===== src/rtl/rvfi_mon_pkg.sv =====
// Shared types for the RVFI trace monitor: the per-retirement record, the
// serializer state encoding and the header word layout.
package rvfi_mon_pkg;

  localparam int HDR_RD_LSB     = 0;
  localparam int HDR_PC_BAD_BIT = 8;
  localparam int HDR_X0_BAD_BIT = 9;
  localparam int HDR_SEQ_LSB    = 16;

  typedef enum logic [2:0] {
    S_IDLE  = 3'd0,
    S_HDR   = 3'd1,
    S_PC    = 3'd2,
    S_INSN  = 3'd3,
    S_WDATA = 3'd4
  } ser_state_e;

  // seq holds the low 16 bits of the sequence number, zero-extended when SEQ_W < 16
  typedef struct packed {
    logic [31:0] pc_rdata;
    logic [31:0] insn;
    logic [31:0] rd_wdata;
    logic [4:0]  rd_addr;
    logic [15:0] seq;
    logic        pc_bad;
    logic        x0_bad;
  } rec_t;

  function automatic logic [31:0] hdr_word(input rec_t r);
    logic [31:0] w;
    w = '0;
    w[HDR_SEQ_LSB +: 16] = r.seq;
    w[HDR_X0_BAD_BIT]    = r.x0_bad;
    w[HDR_PC_BAD_BIT]    = r.pc_bad;
    w[HDR_RD_LSB +: 5]   = r.rd_addr;
    return w;
  endfunction

endpackage


===== src/rtl/rvfi_rec_fifo.sv =====
// Record FIFO for the trace monitor: DEPTH entries (power of two), pointers
// carry one extra wrap bit so full and empty are distinguishable.
module rvfi_rec_fifo
  import rvfi_mon_pkg::*;
#(
  parameter int DEPTH = 4
) (
  input  logic clk,
  input  logic rst,
  input  logic push,
  input  rec_t push_rec,
  input  logic pop,
  output rec_t head_rec,
  output rec_t next_rec,
  output logic empty,
  output logic full,
  output logic multi
);

  localparam int AW = $clog2(DEPTH);
  localparam logic [AW:0] PTR_ONE  = (AW+1)'(1);
  localparam logic [AW:0] FULL_CNT = (AW+1)'(DEPTH);

  logic [AW:0]   wr_ptr_q, wr_ptr_d;
  logic [AW:0]   rd_ptr_q, rd_ptr_d;
  logic [AW:0]   used;
  logic [AW-1:0] rd_idx_nxt;
  logic          push_en;
  logic          pop_en;
  rec_t          mem_q [DEPTH];

  always_comb begin
    used       = wr_ptr_q - rd_ptr_q;
    empty      = (used == '0);
    full       = (used == FULL_CNT);
    multi      = (used > PTR_ONE);
    pop_en     = pop && !empty;
    // a push into a full FIFO is legal when the head leaves on the same edge
    push_en    = push && (!full || pop_en);
    wr_ptr_d   = push_en ? wr_ptr_q + PTR_ONE : wr_ptr_q;
    rd_ptr_d   = pop_en  ? rd_ptr_q + PTR_ONE : rd_ptr_q;
    rd_idx_nxt = rd_ptr_q[AW-1:0] + AW'(1);
    head_rec   = mem_q[rd_ptr_q[AW-1:0]];
    next_rec   = mem_q[rd_idx_nxt];
  end

  always_ff @(posedge clk or negedge rst) begin
    if (!rst) begin
      wr_ptr_q <= '0;
      rd_ptr_q <= '0;
    end else begin
      wr_ptr_q <= wr_ptr_d;
      rd_ptr_q <= rd_ptr_d;
    end
  end

  always_ff @(posedge clk) begin
    if (push_en) mem_q[wr_ptr_q[AW-1:0]] <= push_rec;
  end

endmodule


===== src/rtl/rvfi_trace_monitor.sv =====
// RVFI retirement monitor: captures records into a FIFO and streams each as
// four 32-bit words. Define RVFI_MON_PC_CHECK_EN to enable PC-continuity checks.
module rvfi_trace_monitor
  import rvfi_mon_pkg::*;
#(
  parameter int DEPTH = 4,
  parameter int SEQ_W = 16
) (
  input  logic        clk,
  input  logic        rst,
  input  logic        rvfi_valid,
  input  logic [31:0] rvfi_insn,
  input  logic [31:0] rvfi_pc_rdata,
  input  logic [31:0] rvfi_pc_wdata,
  input  logic [31:0] rvfi_rd_wdata,
  input  logic [4:0]  rvfi_rd_addr,
  output logic        out_valid,
  input  logic        out_ready,
  output logic [31:0] out_data,
  output logic        out_last,
  output logic [31:0] retire_cnt,
  output logic [15:0] drop_cnt,
  output logic        err_pc,
  output logic        err_x0,
  output logic        overflow
);

  localparam logic [31:0] SEQ_MASK =
    (SEQ_W >= 32) ? 32'hFFFF_FFFF : ((32'd1 << SEQ_W) - 32'd1);

  ser_state_e  state_q, state_d;
  logic        out_valid_q, out_valid_d;
  logic        out_last_q, out_last_d;
  logic [31:0] out_data_q, out_data_d;
  logic [31:0] retire_cnt_q, retire_cnt_d;
  logic [15:0] drop_cnt_q, drop_cnt_d;
  logic        err_x0_q, err_x0_d;
  logic        overflow_q, overflow_d;

  logic hs, pop, push, drop, x0_bad, pc_bad;
  logic fifo_empty, fifo_full, fifo_multi;
  rec_t push_rec, head_rec, next_rec;

`ifdef RVFI_MON_PC_CHECK_EN
  logic [31:0] last_pc_q, last_pc_d;
  logic        last_pc_known_q, last_pc_known_d;
  logic        err_pc_q, err_pc_d;

  // every valid retirement updates the reference PC, dropped ones included
  always_comb begin
    pc_bad          = last_pc_known_q && (rvfi_pc_rdata != last_pc_q);
    last_pc_d       = rvfi_valid ? rvfi_pc_wdata : last_pc_q;
    last_pc_known_d = last_pc_known_q | rvfi_valid;
    err_pc_d        = err_pc_q | (rvfi_valid & pc_bad);
  end

  always_ff @(posedge clk or negedge rst) begin
    if (!rst) begin
      last_pc_known_q <= 1'b0;
      err_pc_q        <= 1'b0;
    end else begin
      last_pc_known_q <= last_pc_known_d;
      err_pc_q        <= err_pc_d;
    end
  end

  always_ff @(posedge clk) begin
    last_pc_q <= last_pc_d;
  end

  assign err_pc = err_pc_q;
`else
  logic unused_pc_wdata;
  assign unused_pc_wdata = ^rvfi_pc_wdata;
  assign pc_bad          = 1'b0;
  assign err_pc          = 1'b0;
`endif

  always_comb begin
    hs     = out_valid_q && out_ready;
    pop    = (state_q == S_WDATA) && hs;
    push   = rvfi_valid && (!fifo_full || pop);
    drop   = rvfi_valid && fifo_full && !pop;
    x0_bad = (rvfi_rd_addr == 5'd0) && (rvfi_rd_wdata != 32'd0);

    push_rec.pc_rdata = rvfi_pc_rdata;
    push_rec.insn     = rvfi_insn;
    push_rec.rd_wdata = rvfi_rd_wdata;
    push_rec.rd_addr  = rvfi_rd_addr;
    push_rec.seq      = 16'(retire_cnt_q & SEQ_MASK);
    push_rec.pc_bad   = pc_bad;
    push_rec.x0_bad   = x0_bad;

    retire_cnt_d = push ? retire_cnt_q + 32'd1 : retire_cnt_q;
    drop_cnt_d   = (drop && (drop_cnt_q != 16'hFFFF)) ? drop_cnt_q + 16'd1 : drop_cnt_q;
    overflow_d   = overflow_q | drop;
    err_x0_d     = err_x0_q | (rvfi_valid & x0_bad);
  end

  rvfi_rec_fifo #(.DEPTH(DEPTH)) u_fifo (
    .clk      (clk),
    .rst      (rst),
    .push     (push),
    .push_rec (push_rec),
    .pop      (pop),
    .head_rec (head_rec),
    .next_rec (next_rec),
    .empty    (fifo_empty),
    .full     (fifo_full),
    .multi    (fifo_multi)
  );

  // outputs are computed one state ahead so they come straight from flops
  always_comb begin
    state_d     = state_q;
    out_valid_d = out_valid_q;
    out_last_d  = out_last_q;
    out_data_d  = out_data_q;
    case (state_q)
      S_IDLE: if (!fifo_empty) begin
        state_d     = S_HDR;
        out_valid_d = 1'b1;
        out_data_d  = hdr_word(head_rec);
      end
      S_HDR: if (hs) begin
        state_d    = S_PC;
        out_data_d = head_rec.pc_rdata;
      end
      S_PC: if (hs) begin
        state_d    = S_INSN;
        out_data_d = head_rec.insn;
      end
      S_INSN: if (hs) begin
        state_d    = S_WDATA;
        out_data_d = head_rec.rd_wdata;
        out_last_d = 1'b1;
      end
      S_WDATA: if (hs) begin
        out_last_d = 1'b0;
        // the next head is either the second entry or the record pushed right now
        if (fifo_multi || push) begin
          state_d    = S_HDR;
          out_data_d = hdr_word(fifo_multi ? next_rec : push_rec);
        end else begin
          state_d     = S_IDLE;
          out_valid_d = 1'b0;
          out_data_d  = '0;
        end
      end
      default: begin
        state_d     = S_IDLE;
        out_valid_d = 1'b0;
        out_last_d  = 1'b0;
        out_data_d  = '0;
      end
    endcase
  end

  always_ff @(posedge clk or negedge rst) begin
    if (!rst) begin
      state_q     <= S_IDLE;
      out_valid_q <= 1'b0;
      out_last_q  <= 1'b0;
      out_data_q  <= '0;
    end else begin
      state_q     <= state_d;
      out_valid_q <= out_valid_d;
      out_last_q  <= out_last_d;
      out_data_q  <= out_data_d;
    end
  end

  always_ff @(posedge clk or negedge rst) begin
    if (!rst) begin
      retire_cnt_q <= '0;
      drop_cnt_q   <= '0;
      err_x0_q     <= 1'b0;
      overflow_q   <= 1'b0;
    end else begin
      retire_cnt_q <= retire_cnt_d;
      drop_cnt_q   <= drop_cnt_d;
      err_x0_q     <= err_x0_d;
      overflow_q   <= overflow_d;
    end
  end

  assign out_valid  = out_valid_q;
  assign out_last   = out_last_q;
  assign out_data   = out_data_q;
  assign retire_cnt = retire_cnt_q;
  assign drop_cnt   = drop_cnt_q;
  assign err_x0     = err_x0_q;
  assign overflow   = overflow_q;

endmodule


===== config.mk =====
export PLATFORM = ihp-sg13g2
export DESIGN_NAME = rvfi_trace_monitor
export DESIGN_NICKNAME = d
export VERILOG_FILES = /design/src/rtl/rvfi_mon_pkg.sv /design/src/rtl/rvfi_rec_fifo.sv /design/src/rtl/rvfi_trace_monitor.sv
export SDC_FILE = /design/constraint.sdc
export NUM_CORES = 1
export LEC_CHECK = 0
export ABC_AREA = 1
export BUFFER_PORTS_ARGS = -buffer_cell sg13g2_buf_2
export CAP_MARGIN = 0
export CELL_PAD_IN_SITES_DETAIL_PLACEMENT = 2
export CELL_PAD_IN_SITES_GLOBAL_PLACEMENT = 2
export CORE_UTILIZATION = 30
export CTS_CLUSTER_DIAMETER = 60
export DETAILED_ROUTE_END_ITERATION = 8
export PLACE_DENSITY = 0.72
export SYNTH_ARGS = -nofsm -noshare
export SYNTH_HDL_FRONTEND = slang
export SYNTH_SLANG_ARGS = --single-unit
export TNS_END_PERCENT = 5

===== constraint.sdc =====
create_clock -name clk -period 1.9 [get_ports clk]
set_input_delay 0.095 -clock clk [delete_from_list [all_inputs] [get_ports clk]]
set_output_delay 0.095 -clock clk [all_outputs]
set_load 0.05 [all_outputs]

[Word level (Yosys, flattened, before mapping)]
Memory sizes are Yosys's and may differ from the RTL's.
Cells that the tools add are included.
Word-level totals
  logic and storage cells: 83
  bits of input ports: 137
  output and inout port bits: 85
  register bits after elaboration: 93
  memories kept: 1
  memory bits (writable): 472
Memory list
  u_fifo.mem_q: words 4, width 118, rd ports 2, clocked after Yosys merged registers in 0, write ports 1, line rvfi_rec_fifo.sv:30  | rec_t mem_q [DEPTH];
Operators by class
  add/subtract/negate cells: 6
  order comparisons: 1
  bitwise logic cells: 5
  reduce and logical (&&, ||, !) cells: 24
  muxes and demuxes: 24
  equal/unequal tests: 12
Operator list (number)
  $mux W32: 6
  $pmux W32 S5: 1
  $add A32 B1 Y32 const B: 1
  $reduce_bool A32 Y1: 1
  $mux W23: 1
  $add A16 B1 Y16 const B: 1
  $ne A16 B16 Y1 const B: 1
  $mux W3: 5
  $pmux W3 S5: 1
  $ne A2 B2 Y1 const B: 6
  $logic_and A1 B1 Y1: 9
  $mux W1: 8
  $add A3 B1 Y3 const B: 2
  $eq A3 B2 Y1 const B: 2
  $eq A3 B3 Y1 const B: 2
  $logic_not A3 Y1: 2
  $pmux W1 S3: 2
  $reduce_or A3 Y1: 2
  $logic_not A5 Y1: 1
  $reduce_and A5 Y1: 1
  $reduce_and A4 Y1: 1
  $eq A3 B1 Y1 const B: 1
  $gt A3 B1 Y1 const B: 1
  $logic_not A1 Y1: 3
  7 further kinds: 11

[Logic depth before layout (Yosys ltp)]
Gate-level depths: netlist of the first run.
  depth in word-level cells: 9
  gate-level depth with buffers: 18
  mapped depth without buffers: 15

[Hierarchy]
A second synthesis of the first run with hierarchy kept.
Second synthesis, totals
  cells, all modules: 3546
  area, all modules: 59436.9 µm²
Modules (own cells, without submodules)
  rvfi_rec_fifo: area an instance 51008.5 µm², sequential area each 23612.6 µm², cells an instance 3013, times used 1
  rvfi_trace_monitor: area an instance 8428.4 µm², sequential area each 4262.0 µm², cells an instance 533, times used 1

[Least setup slack after synthesis of the first run]
Ideal clock, no wire load.
  path type: register to register
  from: reg retire_cnt_q[0] (netlist: retire_cnt[0])
  to: reg retire_cnt_q[26] (netlist: retire_cnt[26])
  setup time: 0.120 ns
  cell stages (with the launch flop): 14
  setup slack: 0.121 ns
  arrival time: 1.659 ns
  required time: 1.780 ns
  clock period less this slack: 1.779 ns
  buffers on the path: 1
  cell sequence: dfrbpq_1 > buf_2 > nand3_1 > nor3_2 > nand4_1 > nor3_1 > nand4_1 > nor3_2 > nand4_1 > nor3_2 > nand2_1 > xnor2_1 > nand2_1 > nand2_1
Between the ends
  word-level cells in the longest chain between the ends: 1
Ends and longest elaborated chain
  start: declaration: line rvfi_trace_monitor.sv:35  | logic [31:0] retire_cnt_q, retire_cnt_d;
  start signal: assignment: line rvfi_trace_monitor.sv:180  | retire_cnt_q <= retire_cnt_d;
  $add A32 B1 Y32: line rvfi_trace_monitor.sv:94  | retire_cnt_d = push ? retire_cnt_q + 32'd1 : retire_cnt_q;
Every way passes these cells.
A chain may end at the register's enable or synchronous reset.

[Worst setup path after layout of the first run]
  from: reg u_fifo.wr_ptr_q[1]
  to: mem u_fifo.mem_q[2][97] (netlist name)
Between the ends
  word-level cells in the longest chain between the ends: 8
  elaborated cells on any way between the ends: 12
  those cells by class: 1 x add/sub; 1 x eq/ne; 2 x mux; 8 x reduce/logical
Ends and longest elaborated chain
  start: declaration: line rvfi_rec_fifo.sv:24  | logic [AW:0] wr_ptr_q, wr_ptr_d;
  start signal: assignment: line rvfi_rec_fifo.sv:52  | wr_ptr_q <= wr_ptr_d;
  $sub A3 B3 Y3: line rvfi_rec_fifo.sv:33  | used = wr_ptr_q - rd_ptr_q;
  $eq A3 B3 Y1 or $logic_not A3 Y1 (tied branches): line rvfi_rec_fifo.sv:35, rvfi_rec_fifo.sv:34
  $logic_not A1 Y1 (on tied branches): line rvfi_rec_fifo.sv:39, rvfi_trace_monitor.sv:82, rvfi_rec_fifo.sv:37
  $logic_or A1 B1 Y1 or $logic_and A1 B1 Y1 (tied branches): line rvfi_trace_monitor.sv:82, rvfi_rec_fifo.sv:37
  $logic_and A1 B1 Y1 or $logic_or A1 B1 Y1 (tied branches): line rvfi_trace_monitor.sv:82, rvfi_rec_fifo.sv:39
  $logic_and A1 B1 Y1: line rvfi_rec_fifo.sv:39  | push_en = push && (!full || pop_en);
  $mux W1: line rvfi_rec_fifo.sv:58  | if (push_en) mem_q[wr_ptr_q[AW-1:0]] <= push_rec;
  $mux W1 (implied by the code): line rvfi_rec_fifo.sv:58
  end: declaration: line rvfi_rec_fifo.sv:30
Several ways; a longest one is shown, not always the timed one.

==> results_dict.tcl, run 1 <==
set metrics [dict create \
    rrSetupSlack_ns 0.12 \
    finalCritPeriodShare_pct 93.9 \
    violations "max-fanout violations" \
    crit_fanout 8 \
    yosys_warnings 1 \
    cp-endpoint "u_fifo.mem_q[2][97]" \
    wl_um 124000 \
    io_pins 222 \
    rsz0062_at_grt "yes" \
    start_util_pct 30.2 \
    tap_cells 0 \
    final_cells 3842 \
    cts_root_buffer "buf_16" \
    finalMaxSlewViolations 0 \
    status "complete, but fails checks" \
    drc_errors 0 \
    timing.clock.skew_ns 0.00978 \
    startpoint_type "flip-flop" \
    final.min_clock_period_ns 1.78 \
    grt_pass1_wl_um 186000 \
    dr.pass1.iters 5 \
    power_frac_clock_pct 27.0 \
    overflow 0 \
    synth_seq_cells 565 \
    whs_path_depth 3 \
    via_count 21800 \
    p_total_mw 51.7 \
    end_kind "flip-flop" \
    ys_types 35 \
    p_int_mw 37.7 \
    setup_viol 0 \
    wl_metal4_um 930 \
    netSwitchingPower_mw 14.0 \
    switching_share_pct 27.1 \
    cts_tree "built" \
    grt_pass1_vias 24400 \
    drv_fanout 1 \
    ir_worst_vdd_mv 18.5 \
    syn_to_final_growth_pct 34.6 \
    p_per_area_nw_per_um2 838 \
    h-tree-depth 4 \
    drive_above_1_share_pct 14.9 \
    clk_pin_slew_ns 0.02 \
    hold_violations 0 \
    worst_slew_pin_slew_ns 0.345 \
    clkSinkCount 565 \
    fmax_mhz 561 \
    p_comb_share_pct 24.3 \
    die_width_um 426 \
    row_count 103 \
    timing.rr.start "u_fifo.wr_ptr_q[1]" \
    syn_avg_cell_area_um2 17.2 \
    wl_metal2_um 65800 \
    crit_start "u_fifo.wr_ptr_q[1]" \
    cp.required_ns 2.12 \
    mostFrequentLayoutCells "640 x a21oi_1, 560 x dfrbpq_1, 509 x nor2_1, 472 x tiehi, 308 x buf_2" \
    n_fill_cell 9956 \
    ant_nets 0 \
    viasPerCell 5.67 \
    ys_seq_area_share_pct 60.4 \
    antenna_found_initial 0 \
    yosysTopAreaCellShare_pct 60.4 \
    wl_metal3_um 57000 \
    dpl.hpwl_um 95600 \
    r2r_cells 16 \
    io_buffers 188 \
    hold_class "in -> reg" \
    synth_top_cell_by_area "dfrbpq_1" \
    place.gp.congestion 0.502 \
    synth_ff_type "dfrbpq_1" \
    drtIter0Drc 896 \
    seqPwrFrac_pct 48.7 \
    slew_headroom_pct 86.3 \
    coreArea_um2 152000 \
    leakage_nw 5980 \
    dieHeight_um 426 \
    fin_nets 3919 \
    layout.cells.most_common "a21oi_1" \
    cts_buffers 107 \
    critPathArrivalTime_ns 2.00 \
    wire_per_inst_um 32.2 \
    cts_buffer_depth 3 \
    r2r-end "u_fifo.mem_q[2][97]" \
    synthTopCellsByArea "dfrbpq_1 60%, a21oi_1 13%, nor2_1 8.1%" \
    syn_inst 2660 \
    syn-cell-area_um2 45800 \
    die_area_um2 181000 \
    n_antenna_cell 0 \
    clock_latency_ns 0.35 \
    dp.cells 3571 \
    grt_start_max_net_pins 17 \
    grt.total_usage_pct 8.78 \
    maxCapViolCount 0 \
    critPathKind "reg -> reg" \
]
-- how the worst min path moves through the flow --
stage / slack (ns) / end / from
global route: 0.007 / u_fifo.mem_q[0][22] / rvfi_rd_wdata[0]
finish: 0.06 / u_fifo.mem_q[3][58] / rvfi_insn[4]
detailed placement: 0.27 / retire_cnt[31] / retire_cnt[31]
floorplan: 0.19 / drop_cnt[0] / rst
CTS: 0.0004 / u_fifo.mem_q[2][57] / rvfi_insn[3]
global placement: 0.27 / retire_cnt[31] / retire_cnt[31]
-- cells in the mapped netlist, types with 3 or more instances --
cell	n
a21oi_1	641
dfrbpq_1	565
nor2_1	513
a22oi_1	283
buf_1	184
inv_1	156
o21ai_1	54
nand2_1	52
nor4_1	31
xnor2_1	30
buf_2	28
a21o_1	23
nor3_1	20
nand3_1	12
nor2b_1	12
xor2_1	11
nand4_1	9
nand3b_1	4
nor3_2	4
and2_1	3
buf_8	3
nand2_2	3
-- sequential cells by signal, indices dropped and copies added (netlist names) --
register,flops
u_fifo.mem_q,472
u_fifo.wr_ptr_q,3
out_last,1
out_valid,1
out_data,32
drop_cnt,16
overflow,1
state_q,3
err_x0,1
u_fifo.rd_ptr_q,3
retire_cnt,32
-- layout make-up --
type                    instances  area (µm²)  share of cell area (%)
tie cells                     473        3430                    5.57
clock inverters                39         279                   0.453
inverters                     158         864                    1.40
repair buffers                760        8140                    13.2
clock buffers                 130        5660                    9.18
flip-flops and latches        565       27700                    44.9
multi-input cells            1717       15600                    25.3
-- power by group through the flow --
stage                     combinational (mW)  clock (mW)  sequential, mW
after global routing                    14.1        14.6            25.6
after detailed placement                12.3           0            25.3
after global placement                  11.9           0            25.1
final                                   12.5        14.0            25.2
after CTS                               12.6        14.1            25.2
after floorplan                         6.32           0            25.3
-- metrics by stage --
| step | hold slack [ns] | worst slack [ns] | utilization [%] | setup TNS [ns] | cell area [µm²] |
|---|---|---|---|---|---|
| after floorplan | 0.192 | 0.121 | - | 0 | 49200 |
| after global placement | 0.273 | 0.0344 | 35.5 | 0 | 54000 |
| after detailed placement | 0.273 | -0.145 | 35.5 | -1.22 | 54000 |
| after CTS | 0.000360 | 0.00214 | 40.5 | 0 | 61500 |
| after global routing | 0.00696 | -0.0985 | 40.6 | -4.84 | 61600 |
| final | 0.0608 | 0.116 | 40.6 | 0 | 61600 |
-- logic make-up (layout without fill, tap and decap cells) --
kind of cell    Yosys count  in the layout  share of synthesized area, %
compound gates         1001           1001                          21.1
simple gates            675            675                          11.5
flops                   565            565                          60.4
buf+inv                 376           1087                          5.67
xor+xnor                 41             41                          1.30
other cells               2            473                        0.0317
-- layer usage --
metal,track usage (%),share of wire (%),vias up
Metal3,14.7,46,145
Metal1,-,-,11500
Metal4,0,0.75,2
Metal5,0,0.013,-
Metal2,20.9,53,10100
-- repair_timing --
item	in CTS	in global routing
setup buffers	2	8
hold buffers	91	1
gates resized for setup	6	34
endpoints found under the setup margin	45	400
endpoints found under the hold margin	349	2
pin swaps	3	9
-- worst max-delay path: stages (launching register included) --
cell,delay [ns]
dfrbpq_2,0.21
xnor2_1,0.13
nand2_2,0.07
o21ai_1,0.07
inv_2,0.05
nand2_2,0.04
nand2_2,0.05
nand3b_1,0.06
and2_2,0.16
inv_1,0.06
nor3_1,0.16
buf_8,0.15
buf_16,0.09
buf_8,0.08
buf_2,0.12
nor2_1,0.06
a21oi_1,0.07
Note: power is estimated with default switching activity, not from simulation.
==> run 2, diff against run 1 <==
CAP_MARGIN = 5   (was 0)
PLACE_DENSITY = not set   (was 0.72)
PLACE_DENSITY_LB_ADDON = 0.25   (was not set)
==> run 2 against run 1 <==
Effect of this change:
- the flow still finishes with violations (max-fanout violations)
- global-route usage increased by 0.24 points
- non-clock buffer count decreased by 19
- sequential cell count unchanged
- critical endpoint is now retire_cnt[18]
- largest power group unchanged
- highest routed layer is now Metal4
==> results_dict.tcl, run 2 (synthesis gave the netlist of run 1 again) <==
set metrics [dict create \
    place.gp.congestion 0.489 \
    drive_above_1_share_pct 15.2 \
    p_per_area_nw_per_um2 842 \
    n_antenna_cell 0 \
    die_area_um2 181000 \
    timing.rr.start "u_fifo.rd_ptr_q[1]" \
    critPathKind "reg -> reg" \
    grt_pass1_vias 24900 \
    regArea_um2 27700 \
    clock_latency_ns 0.35 \
    grt_pass1_wl_um 192000 \
    row_count 103 \
    whs_path_depth 3 \
    cp.required_ns 2.12 \
    rsz0062_at_grt "yes" \
    grt_start_max_net_pins 17 \
    dieHeight_um 426 \
    grt.total_usage_pct 9.02 \
    startpoint_type "flip-flop" \
    maxCapViolCount 0 \
    critPathArrivalTime_ns 2.06 \
    dp.cells 3551 \
    finalCritPeriodShare_pct 96.5 \
    status "complete, but fails checks" \
    overflow 0 \
    final.min_clock_period_ns 1.83 \
    io_pins 222 \
    dpl.hpwl_um 99300 \
    hold_class "in -> reg" \
    end_kind "flip-flop" \
    h-tree-depth 4 \
    clk_pin_slew_ns 0.02 \
    cts_buffers 108 \
    holdWs_ns 0.0586 \
    layout.cells.most_common "a21oi_1" \
    final_cells 3820 \
    viasPerCell 5.82 \
    drv_fanout 1 \
    wl_um 127000 \
    mostFrequentLayoutCells "641 x a21oi_1, 560 x dfrbpq_1, 508 x nor2_1, 472 x tiehi, 291 x buf_2" \
    ir_worst_vdd_mv 19.1 \
    tap_cells 0 \
    n_fill_cell 9912 \
    crit_fanout 4 \
    wire_per_inst_um 33.3 \
    cts_tree "built" \
    coreArea_um2 152000 \
    fmax_mhz 546 \
    r2r_cells 15 \
    cts_root_buffer "buf_16" \
    worst_slew_pin_slew_ns 0.326 \
    largest_reg_flops 472 \
    setup_viol 0 \
    dr.pass1.iters 5 \
    slew_headroom_pct 87.0 \
    timing.clock.skew_ns 0.0128 \
    hold_violations 0 \
    start_util_pct 30.2 \
    ant_nets 0 \
    fin_nets 3901 \
    die_width_um 426 \
    hold_start "rvfi_insn[2]" \
    finalMaxSlewViolations 0 \
    io_buffers 188 \
    leakage_nw 5990 \
    hold_end "u_fifo.mem_q[0][56]" \
    cts_buffer_depth 3 \
    violations "max-fanout violations" \
    multi_input_area_um2 15600 \
    rrSetupSlack_ns 0.07 \
    r2r-end "retire_cnt[18]" \
    antenna_found_initial 0 \
    drc_errors 0 \
    syn_to_final_growth_pct 34.5 \
    clkSinkCount 565 \
    drtIter0Drc 807 \
    via_count 22200 \
]
## run 2: cell count changes in the layout (fill, tap and decap cells not counted), moves of 3 or more
| cell | delta |
|---|---|
| buf_2 | -17 |
| buf_8 | +14 |
| inv_1 | -11 |
| buf_1 | -10 |
| inv_2 | +10 |
| buf_16 | -3 |
| buf_4 | -3 |
| nor3_1 | -3 |
| nor3_2 | +3 |
## run 2: where the power goes
group	switching [mW]	internal [mW]
logic	7.77	4.97
clock network	4.38	9.49
registers	2.07	23.1
## run 2: worst max path at each step
| stage | start | to | slack (ns) | depth (start not counted) |
|---|---|---|---|---|
| 6_report | u_fifo.rd_ptr_q[1] | retire_cnt[18] | 0.07 | 15 |
| 5_1_grt | retire_cnt[4] | retire_cnt[26] | -0.07 | 12 |
| 4_1_cts | u_fifo.wr_ptr_q[1] | u_fifo.mem_q[2][51] | 0.0005 | 17 |
| 3_5_place_dp | u_fifo.wr_ptr_q[1] | u_fifo.mem_q[3][87] | -0.44 | 17 |
| 3_3_place_gp | u_fifo.wr_ptr_q[1] | u_fifo.mem_q[1][66] | -0.03 | 15 |
| 2_1_floorplan | retire_cnt[0] | retire_cnt[26] | 0.12 | 13 |
## run 2: worst max-delay path, cell delays in order, from the launching register on
cell and delay (ns):
dfrbpq_1 0.19, xnor2_1 0.12, nand2_2 0.07, o21ai_1 0.07, inv_2 0.05, nand2_2 0.03
nand2_2 0.05, nand3b_1 0.06, and2_2 0.15, buf_8 0.09, nand3_1 0.13, nor2_2 0.10
nand3_1 0.14, nor3_2 0.17, nand3_1 0.15, xnor2_1 0.12
## run 2: stage by stage
step                setup TNS (ns)  worst slack [ns]  power [mW]  utilization (%)  instance area (µm²)
detailed placement          -11.59            -0.437        37.8             35.5                53900
global placement            -0.257           -0.0345        37.0             35.5                53900
finish                           0            0.0670        51.8             40.5                61600
floorplan                        0             0.121        31.7                -                49200
global route                -0.388           -0.0713        54.4             40.5                61600
CTS                              0          0.000456        52.0             40.4                61400
## run 2: cell type report
type / instances / share of cell area, %
clock inverters: 38 / 0.468
multi-input cells: 1717 / 25.4
tie cells: 473 / 5.57
repair buffers: 741 / 13.2
clock buffers: 128 / 9.07
flip-flops and latches: 565 / 44.9
inverters: 158 / 1.41
## run 2: layer usage
metal | vias up | wire length (µm) | GRT usage, %
Metal2 | 10600 | 67500 | 21.5
Metal1 | 11500 | - | -
Metal3 | 158 | 58600 | 15.2
Metal4 | 0 | 998 | 0
Metal5 | - | 0 | 0
## run 2: what timing repair did
| item | in CTS | in global routing |
|---|---|---|
| pin swaps | 4 | 11 |
| resized for setup | 14 | 32 |
| hold buffers | 90 | 0 |
| setup buffers | 4 | 9 |
| endpoints found under the hold margin | 340 | 0 |
| endpoints found under the setup margin | 132 | 298 |
==> run 3, diff against run 2 <==
ABC_AREA = not set   (was 1)
==> run 3 against run 2 <==
Effect of this change:
- the flow still finishes with violations (max-fanout violations)
- global-route usage decreased by 1.6 points
- sequential share of layout area increased by 0.58 points
- clock skew increased by 0.0052 ns
- count of clock-buffer cells in the layout decreased by 1
- non-clock buffer count decreased by 214
- synthesized cell count decreased by 34%
- via count decreased by 26%
- clock power about the same
- combinational power increased by 25%
- largest cell class unchanged
- largest power group unchanged
==> results_dict.tcl, run 3 <==
set metrics [dict create \
    critPathArrivalTime_ns 2.04 \
    clkSinkCount 565 \
    ir_worst_vdd_mv 15.4 \
    n_antenna_cell 0 \
    rsz0062_at_grt "yes" \
    regArea_um2 27700 \
    die_area_um2 190000 \
    clock_latency_ns 0.35 \
    hold_end "u_fifo.mem_q[3][22]" \
    ys_seq_area_share_pct 57.3 \
    dr.pass1.iters 4 \
    r2r-end "u_fifo.mem_q[1][23]" \
    cts_buffers 112 \
    hold_class "in -> reg" \
    p_total_mw 55.1 \
    p_int_mw 41.6 \
    status "complete, but fails checks" \
    timing.rr.start "state_q[0]" \
    maxCapViolCount 0 \
    viasPerCell 5.97 \
    tap_cells 0 \
    whs_path_depth 2 \
    start_util_pct 30.4 \
    power_frac_clock_pct 24.8 \
    h-tree-depth 4 \
    leakage_nw 6560 \
    critical-path-slowest-cell "dfrbpq_1" \
    slowest_delay_ns 0.25 \
    startpoint_type "flip-flop" \
    place.gp.congestion 0.481 \
    cts_tree "built" \
    rrSetupSlack_ns 0.09 \
    crit_chain "nor2_2 -> nand3_1 -> a21oi_1 -> nand2_1 -> nor2_1 -> buf_8 -> buf_4 -> buf_2 -> mux2_1" \
    wl_metal4_um 1110 \
    finalCritPeriodShare_pct 95.5 \
    coreArea_um2 159000 \
    hold_start "rvfi_rd_wdata[0]" \
    grt_pass1_wl_um 161000 \
    ys_types 35 \
    place_area_um2 53300 \
    synth_top_cell_by_area "dfrbpq_1" \
    hold_violations 0 \
    drtIter0Drc 724 \
    worst_slew_pin_slew_ns 0.436 \
    r2r_cells 9 \
    end_kind "flip-flop" \
    final.min_clock_period_ns 1.81 \
    drive_above_1_share_pct 16.0 \
    p_comb_share_pct 28.9 \
    drv_fanout 1 \
    overflow 0 \
    crit_buf_inv 3 \
    p_per_area_nw_per_um2 905 \
    syn_to_final_growth_pct 25.9 \
    synthTopCellsByArea "dfrbpq_1 57%, mux2_1 19%, mux4_1 11%" \
    io_pins 222 \
    wl_metal3_um 47800 \
    row_count 105 \
    setup_ws_ns 0.0859 \
    antenna_found_initial 0 \
    yosysMostFrequentCell "dfrbpq_1" \
    slew_headroom_pct 82.6 \
    cts_setup_buffers 0 \
    die_width_um 436 \
    dpl.hpwl_um 84600 \
    io_buffers 188 \
    finalMaxSlewViolations 0 \
    ant_nets 0 \
    fin_area_um2 60800 \
    syn_inst 1765 \
    drc_errors 0 \
    yosys_warnings 1 \
    synth_seq_cells 565 \
    wl_metal2_um 60500 \
    cp.required_ns 2.12 \
    n_fill_cell 9867 \
    crit_fanout 8 \
    grt_pass1_vias 19000 \
    cts_root_buffer "buf_16" \
    final_util_pct 38.2 \
    largest_reg_flops 472 \
    layout.cells.most_common "dfrbpq_1" \
    syn_avg_cell_area_um2 27.4 \
    fin_nets 2821 \
    crit_family "simple AND/OR/NAND/NOR gates" \
    mostFrequentLayoutCells "565 x dfrbpq_1, 510 x mux2_1, 472 x tiehi, 248 x buf_2, 145 x buf_1" \
    post-place-ws_ns -0.103 \
    syn-cell-area_um2 48300 \
    wire_per_inst_um 39.9 \
    fmax_mhz 551 \
    yosysTopAreaCellShare_pct 57.3 \
    setup_viol 0 \
    wl_um 109000 \
    clk_pin_slew_ns 0.02 \
    timing.clock.skew_ns 0.0180 \
    seqPwrFrac_pct 46.3 \
    netlist_top_cells_count "565 x dfrbpq_1, 510 x mux2_1, 137 x mux4_1" \
    violations "max-fanout violations" \
    multi_input_area_um2 18100 \
    netSwitchingPower_mw 13.5 \
    switching_share_pct 24.5 \
    critPathKind "reg -> reg" \
    grt_start_max_net_pins 17 \
    dieHeight_um 436 \
    via_count 16400 \
    cts_buffer_depth 3 \
    grt.total_usage_pct 7.42 \
    synth_ff_type "dfrbpq_1" \
]
-- run 3: how the worst max path moves through the flow --
stage / startpoint / to / cells past startpoint
2_1_floorplan: out_valid / u_fifo.mem_q[0][17] / 11
4_1_cts: u_fifo.rd_ptr_q[0] / out_data[5] / 8
3_5_place_dp: u_fifo.rd_ptr_q[0] / out_data[23] / 7
5_1_grt: state_q[2] / out_data[2] / 10
3_3_place_gp: u_fifo.rd_ptr_q[0] / out_data[30] / 7
6_report: state_q[0] / u_fifo.mem_q[1][23] / 9
-- run 3: power groups by stage --
stage | registers [mW] | logic [mW] | clock network, mW
2_1_floorplan | 25.4 | 11.5 | 0
3_3_place_gp | 25.4 | 15.8 | 0
3_5_place_dp | 25.7 | 16.0 | 0
4_1_cts | 25.5 | 16.3 | 13.8
5_1_grt | 25.9 | 17.3 | 14.3
6_report | 25.5 | 15.9 | 13.7
-- run 3: routing by layer --
layer | vias to the layer above | part of all wire, % | global-route usage [%]
Metal1 | 8540 | - | -
Metal2 | 7728 | 55 | 18.4
Metal4 | 0 | 1.0 | 0.0394
Metal3 | 95 | 44 | 11.8
Metal5 | - | 0 | 0
-- run 3: repair_timing --
| action | 4_1_cts | 5_1_grt |
|---|---|---|
| setup endpoints to repair | 18 | 72 |
| gates resized for setup | 1 | 6 |
| hold buffers | 103 | 0 |
| hold endpoints to repair | 407 | 0 |
| pin swaps | 0 | 1 |
-- run 3: logic make-up (layout without fill, tap and decap cells) --
logic type / after synthesis / count (layout) / share of synthesized area (%)
mux: 647 / 647 / 30.0
flops: 565 / 565 / 57.3
buf+inv: 225 / 731 / 5.24
simple gates: 152 / 152 / 2.92
compound gates: 117 / 117 / 2.82
xor+xnor: 57 / 57 / 1.71
other cells: 2 / 473 / 0.0301
-- run 3: stage by stage --
stage | hold slack (ns) | instances | setup TNS [ns]
after global placement | 0.274 | 2467 | -0.831
after detailed placement | 0.275 | 2467 | -1.30
after CTS | 0.00543 | 2742 | 0
after global routing | 0.00240 | 2742 | -0.497
after floorplan | 0.192 | 2236 | 0
final | 0.0284 | 2742 | 0
-- run 3: worst reg2reg max path, stage by stage, from the launching register on --
cell	delay, ns
dfrbpq_1	0.25
nor2_2	0.15
nand3_1	0.19
a21oi_1	0.18
nand2_1	0.13
nor2_1	0.16
buf_8	0.14
buf_4	0.12
buf_2	0.18
mux2_1	0.21
-- run 3: cell type report --
cell class                      count  area share (%)
Tie cell                          473            5.65
Clock buffer                      127            9.05
Inverter                           32           0.286
Multi-Input combinational cell    973            29.8
Timing Repair Buffer              527            9.21
Clock inverter                     45           0.534
Sequential cell                   565            45.5
